===== src/rtl/tick_generator.sv =====
// tick_generator: multi-channel, runtime-programmable clock-enable generator.
// Each channel emits a registered single-cycle tick once per programmed period
// (D = max(divider, 1) enabled cycles). Dividers are rewritten through a
// valid/ready config port, either immediately (restart) or at the next period
// end (shadowed, flagged on pending).
//
// Optional feature: define TICK_FRAC_EN to add a per-channel fractional
// accumulator (cfg_frac port) that stretches some periods by one cycle so the
// average period becomes D + frac / 2^FRAC_WIDTH.
//
// Ports:
//   clock, reset    system clock, asynchronous active-high reset
//   enable          per-channel run enable (counter holds when low)
//   sync            pulse: phase-aligns all channels (counters to 0)
//   cfg_valid/ready config handshake; ready = !pending[cfg_channel]
//   cfg_channel     target channel (out-of-range writes accepted and dropped)
//   cfg_divider     new period in cycles (0 and 1 both tick every cycle)
//   cfg_restart     1: apply now and clear counter, 0: apply at period end
//   cfg_frac        fractional period part (TICK_FRAC_EN only)
//   tick            registered single-cycle tick per channel
//   pending         shadow divider waiting for period end
module tick_generator #(
    parameter int unsigned CHANNELS   = 4,
    parameter int unsigned DIV_WIDTH  = 16,
    parameter int unsigned RESET_DIV  = 25,
    parameter int unsigned FRAC_WIDTH = 8,
    localparam int unsigned CH_W      = (CHANNELS > 1) ? $clog2(CHANNELS) : 1
) (
    input  logic                  clock,
    input  logic                  reset,
    input  logic [CHANNELS-1:0]   enable,
    input  logic                  sync,
    input  logic                  cfg_valid,
    output logic                  cfg_ready,
    input  logic [CH_W-1:0]       cfg_channel,
    input  logic [DIV_WIDTH-1:0]  cfg_divider,
    input  logic                  cfg_restart,
`ifdef TICK_FRAC_EN
    input  logic [FRAC_WIDTH-1:0] cfg_frac,
`endif
    output logic [CHANNELS-1:0]   tick,
    output logic [CHANNELS-1:0]   pending
);

    if (CHANNELS < 1) begin : g_bad_channels
        $error("CHANNELS must be at least 1");
    end
    if (FRAC_WIDTH < 1) begin : g_bad_frac
        $error("FRAC_WIDTH must be at least 1");
    end
    if (DIV_WIDTH < 32 && (RESET_DIV >> DIV_WIDTH) != 0) begin : g_bad_reset_div
        $error("RESET_DIV does not fit DIV_WIDTH");
    end

    logic [DIV_WIDTH-1:0] count_q      [CHANNELS];
    logic [DIV_WIDTH-1:0] count_d      [CHANNELS];
    logic [DIV_WIDTH-1:0] active_div_q [CHANNELS];
    logic [DIV_WIDTH-1:0] active_div_d [CHANNELS];
    logic [DIV_WIDTH-1:0] shadow_div_q [CHANNELS];
    logic [DIV_WIDTH-1:0] shadow_div_d [CHANNELS];
    logic [CHANNELS-1:0]  pending_q, pending_d;
    logic [CHANNELS-1:0]  tick_q, tick_d;
    logic [CHANNELS-1:0]  wr_hit;
    logic [CHANNELS-1:0]  terminal;
    logic                 cfg_fire;

`ifdef TICK_FRAC_EN
    logic [FRAC_WIDTH-1:0] active_frac_q [CHANNELS];
    logic [FRAC_WIDTH-1:0] active_frac_d [CHANNELS];
    logic [FRAC_WIDTH-1:0] shadow_frac_q [CHANNELS];
    logic [FRAC_WIDTH-1:0] shadow_frac_d [CHANNELS];
    logic [FRAC_WIDTH-1:0] acc_q         [CHANNELS];
    logic [FRAC_WIDTH-1:0] acc_d         [CHANNELS];
    logic [FRAC_WIDTH:0]   frac_sum      [CHANNELS];
    logic [CHANNELS-1:0]   ext_q, ext_d;
`endif

    // Writes to a channel that does not exist are always accepted and dropped.
    always_comb begin
        cfg_ready = 1'b1;
        if (32'(cfg_channel) < CHANNELS) begin
            cfg_ready = !pending_q[cfg_channel];
        end
    end

    assign cfg_fire = cfg_valid && cfg_ready;

    always_comb begin
        for (int i = 0; i < CHANNELS; i++) begin
            logic [DIV_WIDTH-1:0] limit;
            wr_hit[i] = cfg_fire && (32'(cfg_channel) == i);
            limit = (active_div_q[i] == '0) ? '0 : active_div_q[i] - DIV_WIDTH'(1);
`ifdef TICK_FRAC_EN
            limit       = limit + DIV_WIDTH'(ext_q[i]);
            frac_sum[i] = {1'b0, acc_q[i]} + {1'b0, active_frac_q[i]};
`endif
            terminal[i] = (count_q[i] == limit);
        end
    end

    always_comb begin
        for (int i = 0; i < CHANNELS; i++) begin
            count_d[i]      = count_q[i];
            active_div_d[i] = active_div_q[i];
            shadow_div_d[i] = shadow_div_q[i];
            pending_d[i]    = pending_q[i];
            tick_d[i]       = 1'b0;
`ifdef TICK_FRAC_EN
            active_frac_d[i] = active_frac_q[i];
            shadow_frac_d[i] = shadow_frac_q[i];
            acc_d[i]         = acc_q[i];
            ext_d[i]         = ext_q[i];
`endif
            // A shadowed write is only accepted while pending is clear, so it
            // can never collide with the period-end application below.
            if (wr_hit[i] && !cfg_restart) begin
                shadow_div_d[i] = cfg_divider;
                pending_d[i]    = 1'b1;
`ifdef TICK_FRAC_EN
                shadow_frac_d[i] = cfg_frac;
`endif
            end
            if (wr_hit[i] && cfg_restart) begin
                active_div_d[i] = cfg_divider;
`ifdef TICK_FRAC_EN
                active_frac_d[i] = cfg_frac;
`endif
            end

            if (sync || (wr_hit[i] && cfg_restart)) begin
                count_d[i] = '0;
`ifdef TICK_FRAC_EN
                acc_d[i] = '0;
                ext_d[i] = 1'b0;
`endif
            end else if (!enable[i]) begin
                // hold
            end else if (terminal[i]) begin
                tick_d[i]  = 1'b1;
                count_d[i] = '0;
`ifdef TICK_FRAC_EN
                acc_d[i] = frac_sum[i][FRAC_WIDTH-1:0];
                ext_d[i] = frac_sum[i][FRAC_WIDTH];
`endif
                if (pending_q[i]) begin
                    active_div_d[i] = shadow_div_q[i];
                    pending_d[i]    = 1'b0;
`ifdef TICK_FRAC_EN
                    active_frac_d[i] = shadow_frac_q[i];
`endif
                end
            end else begin
                count_d[i] = count_q[i] + DIV_WIDTH'(1);
            end
        end
    end

    always_ff @(posedge clock or posedge reset) begin
        if (reset) begin
            for (int i = 0; i < CHANNELS; i++) begin
                count_q[i]      <= '0;
                active_div_q[i] <= DIV_WIDTH'(RESET_DIV);
                shadow_div_q[i] <= DIV_WIDTH'(RESET_DIV);
`ifdef TICK_FRAC_EN
                active_frac_q[i] <= '0;
                shadow_frac_q[i] <= '0;
                acc_q[i]         <= '0;
`endif
            end
            pending_q <= '0;
            tick_q    <= '0;
`ifdef TICK_FRAC_EN
            ext_q <= '0;
`endif
        end else begin
            for (int i = 0; i < CHANNELS; i++) begin
                count_q[i]      <= count_d[i];
                active_div_q[i] <= active_div_d[i];
                shadow_div_q[i] <= shadow_div_d[i];
`ifdef TICK_FRAC_EN
                active_frac_q[i] <= active_frac_d[i];
                shadow_frac_q[i] <= shadow_frac_d[i];
                acc_q[i]         <= acc_d[i];
`endif
            end
            pending_q <= pending_d;
            tick_q    <= tick_d;
`ifdef TICK_FRAC_EN
            ext_q <= ext_d;
`endif
        end
    end

    assign tick    = tick_q;
    assign pending = pending_q;

endmodule


===== config.mk =====
export PLATFORM = ihp-sg13g2
export DESIGN_NAME = tick_generator
export DESIGN_NICKNAME = d
export VERILOG_FILES = /design/src/rtl/tick_generator.sv
export SDC_FILE = /design/constraint.sdc
export NUM_CORES = 1
export LEC_CHECK = 0
export BUFFER_PORTS_ARGS = -buffer_cell sg13g2_buf_2
export CORE_MARGIN = 30
export CORE_UTILIZATION = 55
export CTS_CLUSTER_SIZE = 4
export DETAILED_ROUTE_END_ITERATION = 16
export GPL_TIMING_DRIVEN = 1
export PLACE_DENSITY = 0.83
export SKIP_LAST_GASP = 1
export SYNTH_ARGS = -nofsm -noshare
export SYNTH_HDL_FRONTEND = slang
export SYNTH_SLANG_ARGS = --single-unit

===== constraint.sdc =====
create_clock -name clock -period 8.2 [get_ports clock]
set_clock_uncertainty 0.15 [all_clocks]
set_input_delay 1.64 -clock clock [delete_from_list [all_inputs] [get_ports clock]]
set_output_delay 1.64 -clock clock [all_outputs]
set_load 0.01 [all_outputs]

==> out/results.tsv, run 1 <==
stage	metric	value	unit
sta	Hold Vio Cnt, Final	0	
routing	Post-route DRC	0	
worst_setup_path	flop2flop setup slack	5.35	ns
clock_tree	CTS root buf	buf_8	
clock_tree	Max Root-Sink Buffers	3	
worst_setup_path	Worst setup SP type	primary input	
worst_setup_path	RR Endpoint	active_div_q[41]	
clock_tree	cts bufs inserted	49	
routing	WL final	40300	um
sta	Fin Hold WS	0.140	ns
yosys	FF+latch count, synth	200	
routing	DRT antenna net count	0	
grt	largest net degree at the start of global routing	17	
sta	final setup fails	0	
layout	Synth-to-Final Area Change	4.77	%
grt	first-pass GRT wire length	64000	um
layout	NumNets Final	1443	
worst_setup_path	CP arrival	2.18	ns
placed_design	hpwl dp	29600	um
status	status	complete, but fails checks	
power	PwrDens	129	nW/um^2
grt	Tot GR Track Use	7.62	%
yosys	Mapped Area	22700	sq um
sta	TNS Setup	0	ns
yosys	Most used DFF post-synth	dfrbpq_1	
worst_setup_path	CP Capture Type	primary output	
worst_setup_path	CP max FO	7	
job	Max-Cap Viols	0	
sta	crit share post-route	48.4	%
clock_tree	H-Tree Depth	5	
die	tap cells	0	
power	Pleak	1200	nW
routing	DR pass1 iterations	4	
worst_setup_path	R2R Path Start	active_div_q[32]	
worst_setup_path	Setup crit end	cfg_ready	
die	row count	53	
die	total die area	69200	sq um
layout	area of the multi-input gates	11200	sq um
worst_setup_path	Worst Reg2Reg Path Length in Cells	10	
routing	vias after detailed routing	9849	
yosys	Synth cell types	38	
layout	most common cell after layout, fill and taps aside	dfrbpq_1	
hold_path	worst min path class	reg2reg	
die	Top Ports	36	
sta	worst slew pin tran	0.453	ns
layout	antenna cell count	0	
clock_tree	cts repair resizes	0	
layout	share of layout cells above drive strength 1	7.59	%
sta	post-layout min period	3.97	ns
clock_tree	worst skew pair latency	0.37	ns
sta	fin. max-slew vios	0	
worst_setup_path	crit path from	cfg_channel[0]	
sta	RSZ-0062 raised after global routing	no	
sta	max-fanout violation count	1	
routing	DR vias/cell	6.93	
status	failing checks	fanout limit	
routing	WL/cell	28.3	um
clock_tree	Post-CTS Hold Fix Bufs	0	
yosys	Synth Net Count	1418	
die	width of the die	263	um
grt	antenna violations before repair	0	
placed_design	GPL Wtd Cong	0.495	
hold_path	worst hold path depth	2	
sta	Fmax achieved	252	MHz
layout	fill cell count	2053	
sta	relative slew slack	81.9	%
worst_setup_path	Crit Path Class	in2out	
clock_tree	CTS tree	built	
worst_setup_path	Required @ worst endpoint	6.41	ns
clock_tree	clock transition at the registers of the reported paths	0.03	ns
clock_tree	postcts setup bufs	0	
power	worst vdd ir	0.00309	V
clock_tree	# clock sinks	200	
routing	DRT iter0 DRCs	654	
yosys	Synth Area per Inst	16.3	sq um
grt	vias in the first global route	9734	
die	DIE HEIGHT	263	um
yosys	Yosys Warn Count	1	
layout	most frequent cells in the layout	dfrbpq_1 (200), mux2_1 (128), nand2_1 (123)	
die	Initial Util	55.9	%
layout	storage element area	9800	sq um
die	Core Area	40600	sq um
yosys	cells after synthesis	1391	
yosys	post-synthesis sequential area ratio	43.2	%
grt	total grt overflow	0	
placed_design	PortBufs	35	
-- per-layer routing --
layer	part of all wire [%]	wire length, um	track usage, %
Metal3	41	16500	11.2
Metal4	4.8	1920	0.367
Metal2	54	21800	19.9
Metal5	0.0099	4	0
-- power breakdown --
| part | total (mW) | internal [mW] | switching [mW] |
|---|---|---|---|
| Combinational | 0.475 | 0.243 | 0.231 |
| Sequential | 1.70 | 1.58 | 0.123 |
| Clock | 0.885 | 0.582 | 0.302 |
| Total | 3.06 | 2.40 | 0.656 |
-- cells in the mapped netlist, types with 11 or more instances --
library cell	count	area share, %
xnor2_1	61	3.9
buf_4	12	0.77
a221oi_1	17	1.1
buf_8	11	1.1
nand3_1	32	1.3
or2_1	19	0.76
or4_1	15	0.96
buf_2	20	0.80
nor4_2	15	1.4
nor2b_1	37	1.5
nor2_1	103	3.3
a21oi_1	43	1.7
o21ai_1	88	3.5
or3_1	11	0.62
nand2_1	123	3.9
a21o_1	46	2.6
nor4_1	23	1.1
nand4_1	22	1.1
inv_1	49	1.2
and2_1	15	0.60
xor2_1	52	3.3
buf_1	110	3.5
nor3_1	66	2.6
dfrbpq_1	200	43
nand2b_1	31	1.2
mux2_1	128	10
-- final cells by class --
type / count / area share (%)
Sequential cell: 200 / 41.2
Clock inverter: 8 / 0.183
Inverter: 49 / 1.12
Timing Repair Buffer: 128 / 4.17
Clock buffer: 49 / 6.33
Multi-Input combinational cell: 988 / 47.0
-- state kept, by name, indices dropped and copies added (netlist names) --
register / cells
active_div_q: 64
count_q: 64
shadow_div_q: 64
pending: 4
tick: 4
-- kinds of logic after synthesis --
group,Yosys count,synth area share [%]
AO/OA/AOI/OAI,201,9.27
XOR/XNOR,113,7.23
multiplexers,129,10.4
AND/OR/NAND/NOR,545,22.3
buffers and inverters,203,7.60
flip-flops,200,43.2
-- critical path, cell delays in order --
cell	delay, ns
buf_2	0.10
mux4_1	0.26
inv_1	0.07
buf_2	0.11
-- through the flow --
stage | total power [mW] | area (sq um) | worst slack (ns) | util [%] | cells
final | 3.06 | 23800 | 4.23 | 58.6 | 1422
after global routing | 3.17 | 23800 | 4.21 | 58.6 | 1422
after CTS | 3.06 | 23800 | 4.23 | 58.6 | 1422
after detailed placement | 2.17 | 22200 | 4.23 | 54.8 | 1365
after global placement | 2.15 | 22200 | 4.23 | 54.8 | 1365
after floorplan | 2.09 | 22700 | 2.81 | - | 1391
-- worst min path at each step --
stage	end	start	slack (ns)
after global routing	shadow_div_q[51]	shadow_div_q[51]	0.15
after CTS	shadow_div_q[48]	shadow_div_q[48]	0.14
after global placement	active_div_q[62]	shadow_div_q[62]	0.12
after detailed placement	shadow_div_q[48]	shadow_div_q[48]	0.13
final	shadow_div_q[3]	shadow_div_q[3]	0.14
after floorplan	active_div_q[62]	shadow_div_q[62]	0.11
(Power assumes the default switching activity.)
==> run 2, diff against run 1 <==
clock period = 3.7 ns   (was 8.2 ns; I/O delays follow)
==> run 2 against run 1 <==
The run still ends with fanout limit unresolved. Critical path depth increased by 6. Critical path type is now reg2reg. Worst hold slack worse by 0.0068 ns. Combinational power is 120% higher. Worst setup slack got worse by 3.3 ns.
==> out/results.tsv, run 2 (synthesis results as in run 1) <==
stage	metric	value	unit
die	Top Ports	36	
grt	largest net degree at the start of global routing	17	
placed_design	Post-DP Area	22300	sq um
grt	Tot GR Track Use	7.66	%
clock_tree	cts repair resizes	0	
placed_design	hpwl dp	29900	um
layout	Synth-to-Final Area Change	4.88	%
worst_setup_path	Required @ worst endpoint	3.80	ns
grt	first-pass GRT wire length	64000	um
sta	fin. max-slew vios	0	
clock_tree	# clock sinks	200	
sta	post-layout min period	2.81	ns
clock_tree	H-Tree Depth	5	
layout	Regs by FF count	active_div_q (64), count_q (64), shadow_div_q (64)	
sta	relative slew slack	75.5	%
clock_tree	CTS root buf	buf_8	
worst_setup_path	Crit Path Class	reg2reg	
power	Pleak	1190	nW
routing	Post-route DRC	0	
worst_setup_path	CP max FO	8	
power	PwrDens	285	nW/um^2
die	row count	53	
sta	max-fanout violation count	1	
die	Core Area	40600	sq um
clock_tree	CTS tree	built	
clock_tree	cts bufs inserted	49	
worst_setup_path	Worst setup SP type	flip-flop	
sta	Fmax achieved	356	MHz
hold_path	worst min path class	reg2reg	
layout	NumNets Final	1446	
grt	vias in the first global route	9740	
power	worst vdd ir	0.00690	V
routing	WL/cell	28.1	um
layout	most frequent cells in the layout	dfrbpq_1 (200), mux2_1 (128), nand2_1 (123)	
die	total die area	69200	sq um
routing	DRT iter0 DRCs	632	
status	status	complete, but fails checks	
power	Power Total	6.78	mW
layout	share of layout cells above drive strength 1	7.72	%
layout	antenna cell count	0	
layout	final instance area	23800	sq um
job	Max-Cap Viols	0	
sta	Fin Hold WS	0.133	ns
die	tap cells	0	
sta	RSZ-0062 raised after global routing	no	
routing	DRT antenna net count	0	
die	width of the die	263	um
worst_setup_path	CP Capture Type	flip-flop	
status	failing checks	fanout limit	
clock_tree	Max Root-Sink Buffers	3	
clock_tree	clock transition at the registers of the reported paths	0.03	ns
sta	final setup fails	0	
grt	antenna violations before repair	0	
sta	worst slew pin tran	0.614	ns
die	DIE HEIGHT	263	um
grt	total grt overflow	0	
clock_tree	Post-CTS Hold Fix Bufs	0	
clock_tree	postcts setup bufs	0	
sta	TNS Setup	0	ns
placed_design	PortBufs	35	
sta	crit share post-route	75.9	%
die	Initial Util	55.9	%
worst_setup_path	CP arrival	2.91	ns
routing	WL final	40100	um
routing	DR pass1 iterations	4	
placed_design	GPL Wtd Cong	0.491	
clock_tree	worst skew pair latency	0.38	ns
routing	vias after detailed routing	9808	
routing	DR vias/cell	6.88	
sta	Hold Vio Cnt, Final	0	
layout	most common cell after layout, fill and taps aside	dfrbpq_1	
run 2: changes by cell type in the layout (fill, tap and decap cells not counted), sizes merged:
cell / change
buf: +3
run 2: critical path, cell delays in order (launching register included):
cell and delay, ns:
dfrbpq_1 0.22, nor2b_1 0.28, nand4_1 0.43, nor3_1 0.19, mux2_1 0.20, xor2_1 0.10, or4_1 0.23, nor4_2 0.21
and2_1 0.21, buf_1 0.25, mux2_1 0.22
run 2: where the power goes:
group	switching (mW)	internal (mW)
logic	0.510	0.540
registers	0.268	3.50
clock network	0.669	1.29
run 2: final timing paths:
path	slack, ns	start	end	cells after the start
setup / recovery	0.89	active_div_q[32]	active_div_q[46]	10
hold reg to reg	0.13	shadow_div_q[3]	shadow_div_q[3]	2
max in group asynchronous	2.06	reset	shadow_div_q[57]	6
setup reg to reg	0.89	active_div_q[32]	active_div_q[46]	10
min in group asynchronous	0.49	reset	count_q[22]	2
hold / removal	0.13	shadow_div_q[3]	shadow_div_q[3]	2
run 2: through the flow:
step           setup WS, ns  utilization [%]  std cells
2_1_floorplan         0.881                -       1391
6_report              0.890             58.6       1425
5_1_grt               0.653             58.6       1425
3_5_place_dp          0.919             54.8       1368
3_3_place_gp          0.977             54.8       1368
4_1_cts               0.897             58.6       1425
run 2: final cells by class:
type                            count  area [sq um]
Multi-Input combinational cell    988         11200
Timing Repair Buffer              131          1020
Sequential cell                   200          9800
Clock inverter                      8          43.5
Inverter                           49           269
Fill cell                        2068         16800
Clock buffer                       49          1500
run 2: per-layer routing:
| layer | up-vias | track usage, % | wire length [um] |
|---|---|---|---|
| Metal5 | - | 0 | 0 |
| Metal4 | 0 | 0.311 | 2070 |
| Metal3 | 344 | 11.2 | 16300 |
| Metal2 | 4519 | 20.1 | 21700 |
| Metal1 | 4945 | - | - |
